## config.mk

```make
export PLATFORM = asap7
export DESIGN_NAME = datapath_flat
export DESIGN_NICKNAME = d
export VERILOG_FILES = /design/src/rtl/datapath_if.sv /design/src/rtl/datapath.sv /design/src/flat_wrapper.sv
export SDC_FILE = /design/constraint.sdc
export NUM_CORES = 1
export LEC_CHECK = 0
export ABC_AREA = 1
export BUFFER_PORTS_ARGS = -buffer_cell BUFx4_ASAP7_75t_R
export CAP_MARGIN = 20
export CORE_MARGIN = 2
export CORE_UTILIZATION = 55
export CORNER = TC
export CTS_CLUSTER_SIZE = 10
export DETAILED_ROUTE_END_ITERATION = 10
export MAX_ROUTING_LAYER = M5
export PLACE_DENSITY = 0.75
export SLEW_MARGIN = 10
export SYNTH_ARGS = -nofsm -noshare
export SYNTH_HDL_FRONTEND = slang
export SYNTH_SLANG_ARGS = --single-unit
```

## constraint.sdc

```tcl
# times in ps, capacitances in fF
create_clock -name clk -period 710 [get_ports clk]
set_clock_uncertainty 10 [all_clocks]
set_input_delay 142 -clock clk [delete_from_list [all_inputs] [get_ports clk]]
set_output_delay 142 -clock clk [all_outputs]
set_load 1 [all_outputs]
```

## src/rtl/datapath_if.sv

```systemverilog
// Control/data bundle between the sequencing controller and the datapath.
// Latency: none. The interface holds wires only.
// Backpressure: none. The controller sequences every select and load enable.
//
// Signals:
//   datapath_in  immediate / external data
//   writenum     register file write index
//   readnum      register file read index
//   write        register file write enable
//   loada        A load enable
//   loadb        B load enable
//   loadc        C load enable
//   loads        Z load enable
//   asel         ALU A operand select
//   bsel         ALU B operand select
//   vsel         write-back data select
//   shift        shifter operation
//   ALUop        ALU operation
//   datapath_out register C (returned to the controller)
//   Z_out        Z flag (returned to the controller)
interface datapath_if #(
    parameter int data_width = 16
);
    logic [data_width-1:0] datapath_in;
    logic [2:0]            writenum;
    logic [2:0]            readnum;
    logic                  write;
    logic                  loada;
    logic                  loadb;
    logic                  loadc;
    logic                  loads;
    logic                  asel;
    logic                  bsel;
    logic                  vsel;
    logic [2:0]            shift;
    logic [2:0]            ALUop;
    logic [data_width-1:0] datapath_out;
    logic                  Z_out;

    modport master (
        output datapath_in, writenum, readnum, write,
        output loada, loadb, loadc, loads,
        output asel, bsel, vsel, shift, ALUop,
        input  datapath_out, Z_out
    );

    modport slave (
        input  datapath_in, writenum, readnum, write,
        input  loada, loadb, loadc, loads,
        input  asel, bsel, vsel, shift, ALUop,
        output datapath_out, Z_out
    );
endinterface

```

## src/rtl/datapath.sv

```systemverilog
// Datapath for a 16-bit RISC core. It contains an 8x register file, A and B operand registers, a shifter on B, a 4-op ALU, result register C and zero flag Z.
// Latency: one edge per stage. Stages are read->A/B, A/B->C/Z and C->register file, so a full op takes 4 cycles.
// Backpressure: none. Every select and enable comes from the controller, and there are no stalls.
//
// Ports:
//   clk    rising-edge clock
//   reset  synchronous, active-high. Clears R0..R7, A, B, C and Z.
//   dp     datapath_if.slave. Carries the controls and datapath_in in, and datapath_out and Z_out back.
module datapath #(
    parameter int data_width = 16
) (
    input  logic      clk,
    input  logic      reset,
    datapath_if.slave dp
);
    logic [data_width-1:0] regs [8];
    logic [data_width-1:0] read_dat;
    logic [data_width-1:0] wb_dat;
    logic [data_width-1:0] a_q;
    logic [data_width-1:0] b_q;
    logic [data_width-1:0] c_q;
    logic                  z_q;
    logic [data_width-1:0] b_shift;
    logic [data_width-1:0] ain;
    logic [data_width-1:0] bin;
    logic [data_width-1:0] alu_res;

    // Reads are combinational and have no write bypass.
    // A read of the index being written returns the pre-edge value.
    assign read_dat = regs[dp.readnum];

    // The write-back value is C before this edge, because c_q updates on the same edge.
    assign wb_dat = dp.vsel ? dp.datapath_in : c_q;

    always_ff @(posedge clk) begin
        if (reset) begin
            for (int i = 0; i < 8; i++) begin
                regs[i] <= '0;
            end
        end else if (dp.write) begin
            regs[dp.writenum] <= wb_dat;
        end
    end

    always_ff @(posedge clk) begin
        if (reset) begin
            a_q <= '0;
            b_q <= '0;
        end else begin
            if (dp.loada) a_q <= read_dat;
            if (dp.loadb) b_q <= read_dat;
        end
    end

    always_comb begin
        b_shift = b_q;
        case (dp.shift)
            3'b001:  b_shift = {b_q[data_width-2:0], 1'b0};
            3'b010:  b_shift = {1'b0, b_q[data_width-1:1]};
            3'b011:  b_shift = {b_q[data_width-1], b_q[data_width-1:1]};
            default: b_shift = b_q;
        endcase
    end

    // The immediate operand is the low 5 bits of datapath_in, zero-extended.
    assign ain = dp.asel ? '0 : a_q;
    assign bin = dp.bsel ? {{(data_width-5){1'b0}}, dp.datapath_in[4:0]} : b_shift;

    always_comb begin
        alu_res = '0;
        case (dp.ALUop)
            3'b000:  alu_res = ain + bin;
            3'b001:  alu_res = ain - bin;
            3'b010:  alu_res = ain & bin;
            3'b011:  alu_res = ~bin;
            default: alu_res = '0;
        endcase
    end

    // Z is taken from this cycle's ALU result, not from C.
    // This lets loads alone update the flag without touching C.
    always_ff @(posedge clk) begin
        if (reset) begin
            c_q <= '0;
            z_q <= 1'b0;
        end else begin
            if (dp.loadc) c_q <= alu_res;
            if (dp.loads) z_q <= (alu_res == '0);
        end
    end

    assign dp.datapath_out = c_q;
    assign dp.Z_out        = z_q;
endmodule

```

## src/flat_wrapper.sv

```systemverilog
// flat-port wrapper written by rule: the top's interface ports become plain ports
module datapath_flat 
#(
    parameter int data_width = 16
)
  (clk, reset, dp_datapath_in, dp_writenum, dp_readnum, dp_write, dp_loada, dp_loadb, dp_loadc, dp_loads, dp_asel, dp_bsel, dp_vsel, dp_shift, dp_ALUop, dp_datapath_out, dp_Z_out);
  datapath_if #(.data_width(data_width)) dp_i ();
  input  logic clk;
  input  logic reset;
  input wire logic [$bits(dp_i.datapath_in)-1:0] dp_datapath_in;
  input wire logic [$bits(dp_i.writenum)-1:0] dp_writenum;
  input wire logic [$bits(dp_i.readnum)-1:0] dp_readnum;
  input wire logic [$bits(dp_i.write)-1:0] dp_write;
  input wire logic [$bits(dp_i.loada)-1:0] dp_loada;
  input wire logic [$bits(dp_i.loadb)-1:0] dp_loadb;
  input wire logic [$bits(dp_i.loadc)-1:0] dp_loadc;
  input wire logic [$bits(dp_i.loads)-1:0] dp_loads;
  input wire logic [$bits(dp_i.asel)-1:0] dp_asel;
  input wire logic [$bits(dp_i.bsel)-1:0] dp_bsel;
  input wire logic [$bits(dp_i.vsel)-1:0] dp_vsel;
  input wire logic [$bits(dp_i.shift)-1:0] dp_shift;
  input wire logic [$bits(dp_i.ALUop)-1:0] dp_ALUop;
  output wire logic [$bits(dp_i.datapath_out)-1:0] dp_datapath_out;
  output wire logic [$bits(dp_i.Z_out)-1:0] dp_Z_out;
  assign dp_i.datapath_in = dp_datapath_in;
  assign dp_i.writenum = dp_writenum;
  assign dp_i.readnum = dp_readnum;
  assign dp_i.write = dp_write;
  assign dp_i.loada = dp_loada;
  assign dp_i.loadb = dp_loadb;
  assign dp_i.loadc = dp_loadc;
  assign dp_i.loads = dp_loads;
  assign dp_i.asel = dp_asel;
  assign dp_i.bsel = dp_bsel;
  assign dp_i.vsel = dp_vsel;
  assign dp_i.shift = dp_shift;
  assign dp_i.ALUop = dp_ALUop;
  assign dp_datapath_out = dp_i.datapath_out;
  assign dp_Z_out = dp_i.Z_out;
  datapath #(.data_width(data_width)) u_core (.clk(clk), .reset(reset), .dp(dp_i));
endmodule
```

## asap7_excerpts/config.mk

```make
# From asap7/config.mk (excerpt)
# The design's config.mk overrides what is set with ?=.
export DONT_USE_CELLS          = *x1p*_ASAP7* *xp*_ASAP7*
export DONT_USE_CELLS          += SDF* ICG*
export PLACE_DENSITY ?= 0.60
export MIN_ROUTING_LAYER       ?= M2
export MIN_CLK_ROUTING_LAYER   ?= M4
export MAX_ROUTING_LAYER       ?= M7
```

## asap7_excerpts/tech.lef

```lef
# From asap7/lef/asap7_tech_1x_201209.lef (excerpt)
LAYER M1
  TYPE ROUTING ;
  DIRECTION VERTICAL ;
  PITCH 0.036 ;
  WIDTH 0.018 ;
END M1
LAYER M2
  TYPE ROUTING ;
  DIRECTION HORIZONTAL ;
  WIDTH 0.018 ;
  PITCH 0.045 0.036 ;
END M2
LAYER M3
  TYPE ROUTING ;
  DIRECTION VERTICAL ;
  PITCH 0.036 ;
  WIDTH 0.018 ;
END M3
LAYER M4
  TYPE ROUTING ;
  DIRECTION HORIZONTAL ;
  PITCH 0.048 ;
  WIDTH 0.024 ;
END M4
LAYER M5
  TYPE ROUTING ;
  DIRECTION VERTICAL ;
  PITCH 0.048 ;
  WIDTH 0.024 ;
END M5
LAYER M6
  TYPE ROUTING ;
  DIRECTION HORIZONTAL ;
  PITCH 0.064 ;
  WIDTH 0.032 ;
END M6
LAYER M7
  TYPE ROUTING ;
  DIRECTION VERTICAL ;
  PITCH 0.064 ;
  WIDTH 0.032 ;
  TYPE ROUTING ;
  DIRECTION VERTICAL ;
END M7
# From asap7/lef/asap7sc7p5t_28_R_1x_220121a.lef (excerpt)
SITE asap7sc7p5t
  CLASS CORE ;
  SIZE 0.054 BY 0.270 ;
END asap7sc7p5t
```

## asap7_excerpts/setRC.tcl

```tcl
# From asap7/setRC.tcl (excerpt)
# Resistance in kohm and capacitance in fF, per um of wire. Final timing uses extracted values instead.
set_layer_rc -layer M2 -resistance 4.62311E-02 -capacitance 1.84542E-01
set_layer_rc -layer M3 -resistance 3.63251E-02 -capacitance 1.53955E-01
set_layer_rc -layer M4 -resistance 2.03083E-02 -capacitance 1.89434E-01
set_layer_rc -layer M5 -resistance 1.93005E-02 -capacitance 1.71593E-01
set_layer_rc -layer M6 -resistance 1.18619E-02 -capacitance 1.76146E-01
set_layer_rc -layer M7 -resistance 1.25311E-02 -capacitance 1.47030E-01
set_wire_rc -signal -resistance 3.23151E-02 -capacitance 1.73323E-01
set_wire_rc -clock -resistance 5.13971E-02 -capacitance 1.44549E-01
```

## asap7_excerpts/cells.lib

```liberty
/* An excerpt, not the whole library; the values are those that the flow read. Cells: for some kinds
   of gate, the type with the most total area after synthesis of the first run. Some cells of the
   worst setup path after synthesis of the first run are included. Some of that path's arcs have
   their delay table, with only the index points near the path's slews and loads. Where several
   tables fit an arc's edges, the slowest sets its delay; tables that set no delay on this path are
   left out. All files have the units and conditions of the first. Everything else is left out. */
/* asap7/lib/NLDM/asap7sc7p5t_AO_RVT_TT_nldm_211120.lib.gz */
library (asap7sc7p5t_AO_RVT_TT_nldm_211120) {
  delay_model : table_lookup;
  capacitive_load_unit (1,ff);
  leakage_power_unit : "1pW";
  time_unit : "1ps";
  voltage_unit : "1V";
  nom_temperature : 25;
  nom_voltage : 0.7;
  operating_conditions (PVT_0P7V_25C) {
    process : 1;
    temperature : 25;
    voltage : 0.7;
  }
  cell (AO21x1_ASAP7_75t_R) {
    area : 0.08748;
    leakage_power () {
      value : 121.333;
    }
    pin (Y) {
      direction : output;
      function : "(A1 * A2) + (B)";
    }
    pin (A1) {
      direction : input;
      capacitance : 0.556025;
    }
    pin (A2) {
      direction : input;
      capacitance : 0.57002;
    }
    pin (B) {
      direction : input;
      capacitance : 0.570737;
    }
  }
}
/* asap7/lib/NLDM/asap7sc7p5t_INVBUF_RVT_TT_nldm_220122.lib.gz */
library (asap7sc7p5t_INVBUF_RVT_TT_nldm_211120) {
  cell (INVx1_ASAP7_75t_R) {
    area : 0.04374;
    leakage_power () {
      value : 51.1588;
    }
    pin (Y) {
      direction : output;
      function : "!A";
    }
    pin (A) {
      direction : input;
      capacitance : 0.619928;
    }
  }
}
/* asap7/lib/NLDM/asap7sc7p5t_OA_RVT_TT_nldm_211120.lib.gz */
library (asap7sc7p5t_OA_RVT_TT_nldm_211120) {
  cell (OAI21x1_ASAP7_75t_R) {
    area : 0.11664;
    leakage_power () {
      value : 140.085;
    }
    pin (Y) {
      direction : output;
      function : "(!A1 * !A2) + (!B)";
    }
    pin (A1) {
      direction : input;
      capacitance : 1.1124;
    }
    pin (A2) {
      direction : input;
      capacitance : 0.952497;
    }
    pin (B) {
      direction : input;
      capacitance : 1.25069;
    }
  }
}
/* asap7/lib/NLDM/asap7sc7p5t_SEQ_RVT_TT_nldm_220123.lib */
library (asap7sc7p5t_SEQ_RVT_TT_nldm_220123) {
  cell (DFFHQNx1_ASAP7_75t_R) {
    area : 0.2916;
    leakage_power () {
      value : 229.737;
    }
    pin (QN) {
      direction : output;
      function : "IQN";
    }
    pin (CLK) {
      direction : input;
      capacitance : 0.474736;
    }
    pin (D) {
      direction : input;
      capacitance : 0.558822;
    }
    ff (IQN,IQNN) {
      clocked_on : "CLK";
      next_state : "!D";
    }
  }
}
/* asap7/lib/NLDM/asap7sc7p5t_SIMPLE_RVT_TT_nldm_211120.lib.gz */
library (asap7sc7p5t_SIMPLE_RVT_TT_nldm_211120) {
  lu_table_template (delay_template_7x7_x1) {
    variable_1 : input_net_transition;
    variable_2 : total_output_net_capacitance;
  }
  cell (AND2x2_ASAP7_75t_R) {
    area : 0.08748;
    pin (Y) {
      direction : output;
      function : "(A * B)";
      timing () {
        related_pin : "B";
        timing_sense : positive_unate;
        timing_type : combinational;
        cell_rise (delay_template_7x7_x1) {
          index_1 ("10, 20, 40, 80");
          index_2 ("1.44, 2.88");
          values ( \
            "21.042, 24.6474", \
            "24.0901, 27.6689", \
            "29.1856, 32.8519", \
            "35.9253, 39.6315" \
          );
        }
      }
    }
    pin (A) {
      direction : input;
      capacitance : 0.483326;
    }
    pin (B) {
      direction : input;
      capacitance : 0.526322;
    }
  }
  cell (FAx1_ASAP7_75t_R) {
    area : 0.20412;
    pin (CON) {
      direction : output;
      function : "(!A * !B) + (!A * !CI) + (!B * !CI)";
    }
    pin (SN) {
      direction : output;
      function : "(A * B * !CI) + (A * !B * CI) + (!A * B * CI) + (!A * !B * !CI)";
      timing () {
        related_pin : "CI";
        timing_sense : non_unate;
        timing_type : combinational;
        cell_fall (delay_template_7x7_x1) {
          index_1 ("20, 40, 80");
          index_2 ("0.72, 1.44");
          values ( \
            "40.9192, 54.6979", \
            "47.3049, 60.9557", \
            "57.1755, 72.532" \
          );
        }
      }
    }
    pin (A) {
      direction : input;
      capacitance : 1.82696;
    }
    pin (B) {
      direction : input;
      capacitance : 1.99671;
    }
    pin (CI) {
      direction : input;
      capacitance : 1.49446;
    }
  }
  cell (NAND2x1_ASAP7_75t_R) {
    area : 0.08748;
    pin (Y) {
      direction : output;
      function : "(!A) + (!B)";
      timing () {
        related_pin : "B";
        timing_sense : negative_unate;
        timing_type : combinational;
        cell_rise (delay_template_7x7_x1) {
          index_1 ("10, 20, 40");
          index_2 ("0.72, 1.44, 2.88");
          values ( \
            "10.162, 13.1686, 19.0423", \
            "13.3084, 16.7799, 22.6515", \
            "17.7759, 22.5123, 29.8862" \
          );
        }
      }
    }
    pin (A) {
      direction : input;
      capacitance : 0.990183;
    }
    pin (B) {
      direction : input;
      capacitance : 0.990331;
    }
  }
  cell (NOR2x1_ASAP7_75t_R) {
    area : 0.08748;
    leakage_power () {
      value : 82.0628;
    }
    pin (Y) {
      direction : output;
      function : "(!A * !B)";
    }
    pin (A) {
      direction : input;
      capacitance : 1.00136;
    }
    pin (B) {
      direction : input;
      capacitance : 1.01718;
    }
  }
  cell (XOR2x2_ASAP7_75t_R) {
    area : 0.16038;
    pin (Y) {
      direction : output;
      function : "(A * !B) + (!A * B)";
      timing () {
        related_pin : "A";
        timing_sense : negative_unate;
        timing_type : combinational;
        when : "B";
        cell_fall (delay_template_7x7_x1) {
          index_1 ("20, 40");
          index_2 ("1.44, 2.88, 5.76");
          values ( \
            "30.4971, 33.4898, 38.6542", \
            "34.4458, 37.431, 42.6306" \
          );
        }
      }
    }
    pin (A) {
      direction : input;
      capacitance : 0.920837;
    }
    pin (B) {
      direction : input;
      capacitance : 0.972031;
    }
  }
}
```

### Cells and area after synthesis of the first run, for the excerpt's cell types

Cells by type:

| library cell | count | area (um^2) |
|---|---|---|
| DFFHQNx1 | 177 | 51.613 |
| AO21x1 | 204 | 17.846 |
| INVx1 | 241 | 10.541 |
| OAI21x1 | 71 | 8.281 |
| NOR2x1 | 88 | 7.698 |
| NAND2x1 | 68 | 5.949 |
| AND2x2 | 30 | 2.624 |
| XOR2x2 | 15 | 2.406 |
| FAx1 | 2 | 0.408 |
| other types (26) | 434 | 50.534 |
| total | 1330 | 157.901 |

### Slew, load and delay along the worst setup path after synthesis of the first run

No wires, ideal clock.

| start of the path | value |
|---|---|
| kind | input -> register |
| input arrival | 142.0 ps |

Arcs:

| library cell | timing arc | transitions | input transition (ps) | output load (fF) | arc delay (ps) | arrival at the output (ps) |
|---|---|---|---|---|---|---|
| NOR2x1 | A -> Y | fall -> rise | 0.0 | 1.96 | 12.8 | 154.8 |
| AND2x2 | B -> Y | rise -> rise | 21.2 | 1.20 | 23.8 | 178.6 |
| BUFx6f | A -> Y | rise -> rise | 11.0 | 7.62 | 20.5 | 199.2 |
| INVx1 | A -> Y | rise -> fall | 15.5 | 11.50 | 44.7 | 243.8 |
| NAND2x1 | A -> Y | fall -> rise | 78.2 | 0.84 | 29.8 | 273.6 |
| XOR2x2 | A -> Y | rise -> fall | 30.0 | 2.00 | 33.6 | 307.2 |
| FAx1 | B -> CON | fall -> rise | 14.1 | 3.45 | 45.0 | 352.3 |
| FAx1 | CI -> SN | rise -> fall | 78.3 | 0.62 | 54.6 | 406.9 |
| INVx1 | A -> Y | fall -> rise | 36.3 | 0.44 | 13.1 | 420.0 |
| AO32x1 | B1 -> Y | rise -> rise | 14.3 | 0.56 | 24.9 | 444.9 |
| AO21x1 | B -> Y | rise -> rise | 12.7 | 1.56 | 19.9 | 464.8 |
| NOR2x1 | B -> Y | rise -> fall | 18.8 | 1.29 | 13.8 | 478.6 |
| NAND3x1 | A -> Y | fall -> rise | 16.2 | 0.96 | 14.6 | 493.1 |
| NOR2x1 | A -> Y | rise -> fall | 22.5 | 0.99 | 15.3 | 508.4 |
| NAND2x1 | B -> Y | fall -> rise | 15.3 | 0.96 | 12.9 | 521.4 |
| NOR2x1 | A -> Y | rise -> fall | 17.9 | 0.99 | 14.0 | 535.3 |
| NAND2x1 | B -> Y | fall -> rise | 14.2 | 1.02 | 12.8 | 548.2 |
| NOR2x1 | B -> Y | rise -> fall | 18.1 | 1.21 | 13.2 | 561.4 |
| NAND3x1 | B -> Y | fall -> rise | 16.4 | 1.23 | 18.4 | 579.8 |
| NOR3x1 | B -> Y | rise -> fall | 25.0 | 0.99 | 17.8 | 597.5 |
| NAND2x1 | B -> Y | fall -> rise | 18.6 | 0.96 | 14.0 | 611.6 |
| AOI21x1 | A2 -> Y | rise -> fall | 17.4 | 0.56 | 9.9 | 621.5 |

| end of the path | value |
|---|---|
| arrival | 621.5 ps |
| required time | 693.0 ps |
| path slack | 71.5 ps |

==> impl_results.md, run 1 <==
- Outcome: complete, no violations
- Syn_nets: roughly 1,400
- Max Root-Sink Buffers: 2
- Total clock sinks: 177
- Worst hold-check slack: 54.4 ps
- Pwr Density: approximately 4600 nW/um^2
- Net count, final: between 1,000 and 1,500
- Most common cell after layout, fill and taps aside: INVx1_ASAP7_75t_R
- Worst IR drop on VDD: 1.84 mV
- Placeable core area: 282 um^2
- Detailed Routing Iterations Pass 1: 4
- Footprint of the flip-flops and latches: 51.6 um^2
- Type of the worst min-delay path: reg -> reg
- Global router's overall resource usage: 12.4%
- Global-route wire length before repair: between 5000 and 6000 um
- Worst R2R Start: u_core.b_q[1]$_SDFFE_PP0P_
- Count of yosys warnings during synthesis: 1
- CP required: 770 ps
- Internal power: 0.000549 W
- Clock share of power: between 30% and 40%
- Worst reg2reg endpoint: u_core.dp.Z_out$_SDFFE_PP0P_
- Hold-critical path depth: 2
- Reg2Reg Depth: 21
- Avg Synthesized Cell Area: 0.119 um^2
- Sum of overflow across all layers after global routing: 0
- Total placed cells including tap cells: between 1,000 and 1,500
- Register-to-register path setup slack: roughly 140 ps
- Total die area: ~440 um^2
- Most area-consuming cells after synthesis: DFFHQNx1_ASAP7_75t_R, AO21x1_ASAP7_75t_R, AO22x1_ASAP7_75t_R
- Boundary pin count: 55
- Launch instance of the worst min-delay path: u_core.regs[0][9]$_SDFFCE_PN0P_
- Largest area contributor in the netlist: DFFHQNx1_ASAP7_75t_R
- Share of the yosys chip area belonging to registers: ~33%
- Post-cts repair resize count: 0
- Flop and latch count out of synthesis: 177
- Maximum number of pins on one net before global-route repair: 66
- Drt total wl: 3500 um
- DR WL/cell: about 2.4 um
- Minimum clock period: 599 ps
- Area of combinational cells with multiple inputs: 89.6 um^2
- H-Tree Level Count: 4
- Setup Fix Bufs, Post-CTS: 0
- Distinct cells, synth: 35
- Max Cap Viol: 0
- Hold Fails Final Rpt: 0
- Number of buffers added to fix hold violations after cts: 0
- Synthesized cell area: 158 um^2
- Gate count after technology mapping: 1,330
- Via count of the routed design: 11,400
- Setup repair after global routing missed its margin: false
- Fin worst setup slack: 111 ps
- DRC violation count after routing: 0
- Kind of start point of the critical path: input pin
- Final Max Tran Viols: 0
- Initial cell density of the core: 56.0%
- Width of the chip: 20.9 um
- Share of total power in sequential cells: around 41%
- Worst Path Max Fanout: 14
- Achievable clock frequency: 1.67 GHz
- Vias in the first global route: 10,500
- Post-place instance area: 163 um^2
- Combinational group share of total power: a little over a fifth
- Final setup TNS: 0 ps
- FP Rows: 62
- Global placer's final weighted congestion: 0.666
- End point of the worst hold path: u_core.regs[0][9]$_SDFFCE_PN0P_
- Die extent in y: 20.9 um
- Final setup violating endpoints: 0
- Reported leakage power: 139 nW
- Arrival time worst endpoint: between 600 and 700 ps
- Clock insertion delay at the later pin of the skew report: 86 ps
- Commonest cells after routing, fill and taps aside: INVx1_ASAP7_75t_R, AO21x1_ASAP7_75t_R, DFFHQNx1_ASAP7_75t_R
- TritonCTS clock tree: done
- Ratio of cells with drive above 1 in the final layout: approximately 14%
- Relative slew slack: slightly above 20%
- Fraction of the cycle the final worst path needs: a little over four fifths
- Switching Fraction: between 20% and 30%
- Portion of synthesized cell area occupied by the leading cell type: 32.7%
- Placed wire-length estimate: 2480 um
- Worst slack, placed: 33.2 ps
- Slew at the pin with the worst max-slew slack: 254 ps
- Filler cells: 1,567
- Diode insertion count for antenna repair: 0
- Synthesis-to-finish area growth: 7.08%
- Iteration-0 DRC Markers: 183
- Final Non-Filler Cells: 1,485
- Average via count per standard cell: between 7 and 8
- Worst-path clk slew: 17 ps
- Root buffer cell: BUFx4_ASAP7_75t_R
- Port Buffer Count: 54
- Net switching power of the design: 0.000221 W
- Post-route ant nets: 0
- CP endpoint kind: flop
- WS Path Type: in -> reg
- Inserted Clock Buffers: 17
- Total non-filler cell area in the finished layout: 169 um^2
-- cell families after synthesis --
family,count (synthesis),synth area share (%)
adders and majority gates,2,0.259
and+or+nand+nor,251,15.7
xor gates and xnor gates,17,1.74
AOI/OAI and AO/OA,566,39.1
buffers and inverters,317,10.6
DFF,177,32.7
-- flip-flops by register name, summed over array words and instances (netlist names) --
signal,flops
u_core.dp.Z_out,1
u_core.a_q,16
u_core.dp.datapath_out,16
u_core.regs,128
u_core.b_q,16
-- power groups by stage --
stage / registers, W / logic (W) / clock network (W)
5_1_grt: 0.000316 / 0.000169 / 0.000302
3_3_place_gp: 0.000326 / 0.000160 / 0
2_1_floorplan: 0.000324 / 0.000137 / 0
4_1_cts: 0.000316 / 0.000162 / 0.000294
3_5_place_dp: 0.000326 / 0.000161 / 0
6_report: 0.000316 / 0.000162 / 0.000293
-- layout make-up --
class | count | share of cell area [%]
clock buffer | 27 | 3.52
clock inverter | 5 | 0.302
inverter | 247 | 6.48
multi-input combinational | 836 | 53.0
sequential | 177 | 30.5
tap | 124 | 2.14
timing repair buffer | 69 | 4.04
-- per-layer routing --
metal / track usage, % / wire [um]
M2: 22.1 / 1330
M7: - / 0
M3: 19.9 / 1740
M5: 2.54 / 124
M4: 1.69 / 307
M6: - / 0
-- stage by stage --
| stage | utilization [%] | power, W |
|---|---|---|
| after global routing | 60.0 | 0.000787 |
| after detailed placement | 57.7 | 0.000487 |
| after CTS | 60.0 | 0.000771 |
| after floorplan | - | 0.000462 |
| final | 60.0 | 0.000770 |
| after global placement | 57.7 | 0.000486 |
-- worst max-delay path, cell delays in order --
cell                 delay [ps]
BUFx4_ASAP7_75t_R            33
OAI21x1_ASAP7_75t_R          26
BUFx3_ASAP7_75t_R            41
AND2x2_ASAP7_75t_R           32
OAI21x1_ASAP7_75t_R          27
NAND2x2_ASAP7_75t_R          29
NOR2x2_ASAP7_75t_R           24
AOI21x1_ASAP7_75t_R          46
NOR3x1_ASAP7_75t_R           26
OAI21x1_ASAP7_75t_R          30
NAND2x1_ASAP7_75t_R          25
NOR2x1_ASAP7_75t_R           26
NAND2x2_ASAP7_75t_R          12
OAI21x1_ASAP7_75t_R          27
OR2x2_ASAP7_75t_R            29
AOI21x1_ASAP7_75t_R          14
NAND2x1_ASAP7_75t_R          19
NOR3x1_ASAP7_75t_R           18
NAND2x1_ASAP7_75t_R          15
AOI21x1_ASAP7_75t_R          10
-- how the worst max path moves through the flow --
| stage | from | endpoint |
|---|---|---|
| after floorplan | dp_ALUop[2] | u_core.dp.Z_out$_SDFFE_PP0P_ |
| after global placement | dp_shift[0] | u_core.dp.Z_out$_SDFFE_PP0P_ |
| after detailed placement | dp_shift[0] | u_core.dp.Z_out$_SDFFE_PP0P_ |
| after CTS | dp_shift[0] | u_core.dp.Z_out$_SDFFE_PP0P_ |
| after global routing | dp_shift[0] | u_core.dp.Z_out$_SDFFE_PP0P_ |
| final | dp_shift[0] | u_core.dp.Z_out$_SDFFE_PP0P_ |
-- cell usage after synthesis --
| cell type | instances |
|---|---|
| BUFx2_ASAP7_75t_R | 61 |
| NAND2x1_ASAP7_75t_R | 68 |
| BUFx12f_ASAP7_75t_R | 1 |
| AO221x1_ASAP7_75t_R | 1 |
| AND2x4_ASAP7_75t_R | 1 |
| INVx5_ASAP7_75t_R | 1 |
| INVx1_ASAP7_75t_R | 241 |
| OAI21x1_ASAP7_75t_R | 71 |
| AND3x1_ASAP7_75t_R | 18 |
| XOR2x2_ASAP7_75t_R | 15 |
| AO22x1_ASAP7_75t_R | 128 |
| BUFx6f_ASAP7_75t_R | 3 |
| AO21x1_ASAP7_75t_R | 204 |
| AOI21x1_ASAP7_75t_R | 115 |
| OR3x1_ASAP7_75t_R | 2 |
| OR2x2_ASAP7_75t_R | 4 |
| INVx2_ASAP7_75t_R | 5 |
| NOR3x1_ASAP7_75t_R | 9 |
| AND2x2_ASAP7_75t_R | 30 |
| XOR2x1_ASAP7_75t_R | 1 |
| OAI22x1_ASAP7_75t_R | 1 |
| OA21x2_ASAP7_75t_R | 24 |
| BUFx3_ASAP7_75t_R | 3 |
| BUFx5_ASAP7_75t_R | 1 |
| DFFHQNx1_ASAP7_75t_R | 177 |
| NAND3x1_ASAP7_75t_R | 19 |
| FAx1_ASAP7_75t_R | 2 |
| NOR2x1_ASAP7_75t_R | 88 |
| AO32x1_ASAP7_75t_R | 20 |
| NOR2x2_ASAP7_75t_R | 4 |
| AO221x2_ASAP7_75t_R | 1 |
| NAND2x2_ASAP7_75t_R | 8 |
| AOI22x1_ASAP7_75t_R | 1 |
| XNOR2x2_ASAP7_75t_R | 1 |
| BUFx10_ASAP7_75t_R | 1 |
Power figures use the tool's default switching activity.
==> run 2, diff against run 1 <==
clock period = 608 ps   (was 710 ps; I/O delays follow)
==> impl_results.md, run 2 (synthesis results as in run 1) <==
- Worst path bufs/invs: 6
- Tot Pwr: 0.000882 W
- Total clock sinks: 177
- CP required: 667 ps
- Root buffer cell: BUFx4_ASAP7_75t_R
- Global placer's final weighted congestion: a little under 0.7
- Drt total wl: 3520 um
- Setup repair after global routing missed its margin: false
- Internal power: 0.000626 W
- Area of combinational cells with multiple inputs: around 90 um^2
- Fraction of the cycle the final worst path needs: 88.2%
- Most frequent CP cell: NOR2x1_ASAP7_75t_R
- Die extent in y: 20.9 um
- Slew at the pin with the worst max-slew slack: 227 ps
- Top routing layer in use: M5
- Setup Fix Bufs, Post-CTS: 0
- Total placed cells including tap cells: 1,512
- Arrival time worst endpoint: 596 ps
- Largest reg by FF count: u_core.regs
- Minimum clock period: 537 ps
- Net switching power of the design: 0.000256 W
- Amount of wire on M4 after detailed routing: 263 um
- Max Cap Viol: 0
- Cell family contributing the most delay on the critical path: simple AND/OR/NAND/NOR gates
- Final setup violating endpoints: 0
- Kind of start point of the critical path: input pin
- Synthesis-to-finish area growth: 10.0%
- Achievable clock frequency: 1.86 GHz
- Total die area: 439 um^2
- Vias in the first global route: 10,700
- Iteration-0 DRC Markers: about 220
- Switching Fraction: approximately 29%
- Diode insertion count for antenna repair: 0
- Post-cts repair resize count: 0
- Worst-path clk slew: about 17 ps
- DRC violation count after routing: 0
- Placed wire-length estimate: 2540 um
- Post-place instance area: between 150 and 200 um^2
- Worst Path Max Fanout: 7
- Flip-flop count of the largest register after layout: approximately 130
- Inserted Clock Buffers: 17
- Max Root-Sink Buffers: 2
- Reported leakage power: 146 nW
- Boundary pin count: 55
- Maximum number of pins on one net before global-route repair: 65
- Most common cell after layout, fill and taps aside: INVx1_ASAP7_75t_R
- Global-route wire length before repair: ~5500 um
- Relative slew slack: 29.1%
- DR WL/cell: ~2.3 um
- Number of buffers added to fix hold violations after cts: 0
- Commonest cells after routing, fill and taps aside: INVx1_ASAP7_75t_R, AO21x1_ASAP7_75t_R, DFFHQNx1_ASAP7_75t_R
- TritonCTS clock tree: done
- Worst IR drop on VDD: 2.83 mV
- Launch instance of the worst min-delay path: u_core.regs[0][2]$_SDFFCE_PN0P_
- Largest stage delay, worst path: 41 ps
- Initial cell density of the core: 56.0%
- CP endpoint kind: flop
- Port Buffer Count: 54
- Combinational group share of total power: 23.1%
- Share of total power in sequential cells: 41.8%
- Final Non-Filler Cells: between 1,500 and 2,000
- Type of the worst min-delay path: reg -> reg
- Average via count per standard cell: 7.53
- CP Launch Point: dp_shift[2]
- Detailed Routing Iterations Pass 1: 4
- Clock share of power: 35.1%
- Filler cells: 1,556
- Worst R2R Start: u_core.b_q[1]$_SDFFE_PP0P_
- M3 wire len: 1810 um
- WS Path Type: in -> reg
- Width of the chip: 20.9 um
- FP Rows: 62
- Total non-filler cell area in the finished layout: 174 um^2
- Footprint of the flip-flops and latches: 51.6 um^2
- Post-route ant nets: 0
- DRT M2 WL: between 1000 and 1500 um
- Cells traversed along the worst timing path: BUFx4, INVx2, OAI21x1, BUFx3, AND2x2, INVx1, AOI21x1, XOR2x2, INVx1, FAx1, INVx1, AO32x1, AO21x1, NOR2x1, NAND3x1, NOR2x1, NAND2x1, NOR2x1, NAND2x1, NOR2x1, NAND3x1, NOR3x1, NAND2x1, AOI21x1
- Hold Fails Final Rpt: 0
- Final setup TNS: 0 ps
- Outcome: complete, no violations
- Placeable core area: 282 um^2
- Global router's overall resource usage: 12.6%
- Ratio of cells with drive above 1 in the final layout: 18.0%
- Clock insertion delay at the later pin of the skew report: 86 ps
- Final Max Tran Viols: 0
- Pwr Density: 5080 nW/um^2
- Net count, final: 1,447
- Via count of the routed design: between 10,000 and 15,000
- Standard cell with the maximum stage delay on the critical path: FAx1_ASAP7_75t_R
- Sum of overflow across all layers after global routing: 0
- H-Tree Level Count: 4
run 2: path summary, 6_finish.rpt:
path / slack [ps] / endpoint / cells after the start
setup / recovery: 71 / u_core.dp.Z_out$_SDFFE_PP0P_ / 24
hold / removal: 55 / u_core.regs[0][2]$_SDFFCE_PN0P_ / 2
setup reg to reg: 73 / u_core.dp.Z_out$_SDFFE_PP0P_ / 23
hold reg to reg: 55 / u_core.regs[0][2]$_SDFFCE_PN0P_ / 2
run 2: routing by layer:
metal,global-route usage (%),up-vias
M1,-,4620
M2,22.4,6328
M3,20.8,581
M4,1.46,89
M5,2.06,0
M6,-,0
M7,-,-
run 2: tightest hold or removal path, stage by stage (launching register included):
cell,delay [ps]
DFFHQNx1_ASAP7_75t_R,51
INVx1_ASAP7_75t_R,8
AO22x1_ASAP7_75t_R,19
run 2: metrics by stage:
stage | utilization (%) | hold WS [ps] | setup WS, ps
floorplan | - | 52.9 | 0.189
global placement | 59.6 | 54.5 | 1.24
detailed placement | 59.6 | 54.3 | -3.66
CTS | 61.6 | 55.0 | 73.5
global route | 61.6 | 55.9 | 54.2
finish | 61.6 | 54.7 | 71.5
run 2: layout make-up:
class | instances | share of cell area [%]
Multi-Input combinational cell | 836 | 51.6
Sequential cell | 177 | 29.7
Timing Repair Buffer | 128 | 7.03
Inverter | 247 | 6.31
Clock buffer | 27 | 3.06
Tap cell | 124 | 2.08
Clock inverter | 4 | 0.210
run 2: power by group through the flow:
stage / clock network [W] / logic, W / registers, W
3_5_place_dp: 0 / 0.000203 / 0.000380
6_report: 0.000309 / 0.000204 / 0.000369
5_1_grt: 0.000321 / 0.000213 / 0.000369
3_3_place_gp: 0 / 0.000202 / 0.000380
4_1_cts: 0.000310 / 0.000204 / 0.000369
2_1_floorplan: 0 / 0.000160 / 0.000379
==> run 3, diff against run 2 <==
BUFFER_PORTS_ARGS = default   (was -buffer_cell BUFx4_ASAP7_75t_R)
CORE_UTILIZATION = 35   (was 55)
DONT_BUFFER_PORTS = 1   (was default)
PLACE_DENSITY = default   (was 0.75)
==> impl_results.md, run 3 (synthesis results as in run 1) <==
- Slew at the pin with the worst max-slew slack: 259 ps
- Type of the worst min-delay path: in -> reg
- Total placed cells including tap cells: 1,450
- Global router's overall resource usage: 9.08%
- Number of buffers added to fix hold violations after cts: 0
- Commonest cells after routing, fill and taps aside: INVx1_ASAP7_75t_R, AO21x1_ASAP7_75t_R, DFFHQNx1_ASAP7_75t_R
- Total clock sinks: 177
- Reported leakage power: 134 nW
- Flip-flop count of the largest register after layout: between 100 and 150
- Sum of overflow across all layers after global routing: 0
- Initial cell density of the core: a little over a third
- Final Max Tran Viols: 0
- Max Cap Viol: 0
- WS Path Type: reg -> reg
- Vias in the first global route: between 10,000 and 15,000
- Root buffer cell: BUFx4_ASAP7_75t_R
- Synthesis-to-finish area growth: 5.07%
- Worst IR drop on VDD: 1.97 mV
- Final Non-Filler Cells: 1,480
- Post-route ant nets: 0
- Global placer's final weighted congestion: 0.611
- Worst-path clk slew: 19 ps
- Width of the chip: 25.2 um
- CP endpoint kind: flop
- Post-cts repair resize count: 0
- Final setup violating endpoints: 0
- Die extent in y: between 20 and 30 um
- Relative slew slack: 19.2%
- Pwr Density: ~5200 nW/um^2
- Final setup TNS: 0 ps
- Setup Fix Bufs, Post-CTS: 0
- Most common cell after layout, fill and taps aside: INVx1_ASAP7_75t_R
- Placed wire-length estimate: 2730 um
- Amount of wire on M4 after detailed routing: 260 um
- Ratio of cells with drive above 1 in the final layout: between 10% and 20%
- Diode insertion count for antenna repair: 0
- Fraction of the cycle the final worst path needs: between 80% and 90%
- Global-route wire length before repair: around 5700 um
- Cells traversed along the worst timing path: INVx1, AOI21x1, NAND2x1, OAI21x1, BUFx3, NAND2x2, NOR2x2, AOI21x1, BUFx3, NOR2x1, NOR2x1, OAI21x1, NAND2x1, AOI21x1, AOI21x1, OAI21x1, AND2x2, OAI21x1, NOR3x1, NAND2x1, AOI21x1
- CP required: ~670 ps
- Worst Path Max Fanout: 5
- Outcome: complete, no violations
- Largest stage delay, worst path: 62 ps
- Achievable clock frequency: 1.87 GHz
- FP Rows: 78
- Hold Fails Final Rpt: 0
- Average via count per standard cell: 7.56
- Via count of the routed design: 11,200
- H-Tree Level Count: 4
- Total die area: 637 um^2
- Drt total wl: 3790 um
- Arrival time worst endpoint: 600 ps
- Clock insertion delay at the later pin of the skew report: 86 ps
- Cell family contributing the most delay on the critical path: simple AND/OR/NAND/NOR gates
- Minimum clock period: 533 ps
- TritonCTS clock tree: done
- Total non-filler cell area in the finished layout: 166 um^2
- Placeable core area: between 400 and 500 um^2
- Net count, final: 1,353
- Max Root-Sink Buffers: 2
- Maximum number of pins on one net before global-route repair: 66
- Filler cells: 2,139
- Boundary pin count: 55
- DRT M2 WL: approximately 1600 um
- Kind of start point of the critical path: flop
- Port Buffer Count: 0
- Detailed Routing Iterations Pass 1: 4
- Iteration-0 DRC Markers: roughly 180
- M3 wire len: between 1500 and 2000 um
- Setup repair after global routing missed its margin: false
- Worst path bufs/invs: 3
- Standard cell with the maximum stage delay on the critical path: DFFHQNx1_ASAP7_75t_R
- Largest reg by FF count: u_core.regs
- DRC violation count after routing: 0
- Inserted Clock Buffers: 17
- Post-place instance area: 160 um^2
- DR WL/cell: 2.56 um
- Most frequent CP cell: AOI21x1_ASAP7_75t_R
- Tot Pwr: 0.000865 W
## run 3: cell count changes in the layout (fill, tap and decap cells not counted), moves of 2 or more
| cell | previous run | this run |
|---|---|---|
| BUFx2_ASAP7_75t_R | 3 | 1 |
| BUFx3_ASAP7_75t_R | 70 | 33 |
| BUFx4_ASAP7_75t_R | 55 | 1 |
| BUFx6f_ASAP7_75t_R | 4 | 1 |
| INVx6_ASAP7_75t_R | 1 | 3 |
## run 3: metal layers
metal / track usage [%] / share of wire [%] / up-vias
M7: - / 0 / -
M6: - / 0 / 0
M5: 2.27 / 4.7 / 0
M4: 1.34 / 6.9 / 63
M3: 13.7 / 47 / 513
M2: 16.6 / 41 / 6177
M1: - / - / 4431
## run 3: path summary, 6_finish.rpt
path	startpoint	endpoint	slack, ps	cells after the start
min	dp_loada	u_core.a_q[0]$_SDFFE_PP0P_	20	1
max	u_core.b_q[2]$_SDFFE_PP0P_	u_core.dp.Z_out$_SDFFE_PP0P_	75	21
max reg2reg	u_core.b_q[2]$_SDFFE_PP0P_	u_core.dp.Z_out$_SDFFE_PP0P_	75	21
min reg2reg	u_core.regs[0][2]$_SDFFCE_PN0P_	u_core.regs[0][2]$_SDFFCE_PN0P_	55	2
## run 3: cell type report
cell class	count	area, um^2	area share [%]
Multi-Input combinational cell	836	89.6	54.0
Clock inverter	6	0.846	0.510
Sequential cell	177	51.6	31.1
Inverter	247	11.0	6.61
Clock buffer	24	5.28	3.18
Tap cell	156	4.55	2.74
Timing Repair Buffer	34	3.03	1.83
## run 3: through the flow
stage                     setup slack [ps]  util [%]  hold slack, ps
after global placement                26.6      35.8            54.5
after floorplan                      0.189         -            52.9
final                                 74.6      37.2            20.5
after global routing                  49.3      37.2            16.8
after CTS                             74.2      37.2            19.8
after detailed placement              22.4      35.8            54.6
## run 3: power breakdown
part	total [W]	internal (W)	switching [W]
combinational	0.000172	0.0000663	0.000106
clock	0.000325	0.000189	0.000136
sequential	0.000368	0.000360	0.00000882
## run 3: worst reg2reg max path: stages (launching register included)
cell	delay (ps)
DFFHQNx1_ASAP7_75t_R	62
INVx1_ASAP7_75t_R	29
AOI21x1_ASAP7_75t_R	24
NAND2x1_ASAP7_75t_R	16
OAI21x1_ASAP7_75t_R	18
BUFx3_ASAP7_75t_R	28
NAND2x2_ASAP7_75t_R	20
NOR2x2_ASAP7_75t_R	27
AOI21x1_ASAP7_75t_R	36
BUFx3_ASAP7_75t_R	34
NOR2x1_ASAP7_75t_R	18
NOR2x1_ASAP7_75t_R	15
OAI21x1_ASAP7_75t_R	17
NAND2x1_ASAP7_75t_R	26
AOI21x1_ASAP7_75t_R	19
AOI21x1_ASAP7_75t_R	17
OAI21x1_ASAP7_75t_R	17
AND2x2_ASAP7_75t_R	25
OAI21x1_ASAP7_75t_R	18
NOR3x1_ASAP7_75t_R	20
NAND2x1_ASAP7_75t_R	18
AOI21x1_ASAP7_75t_R	10
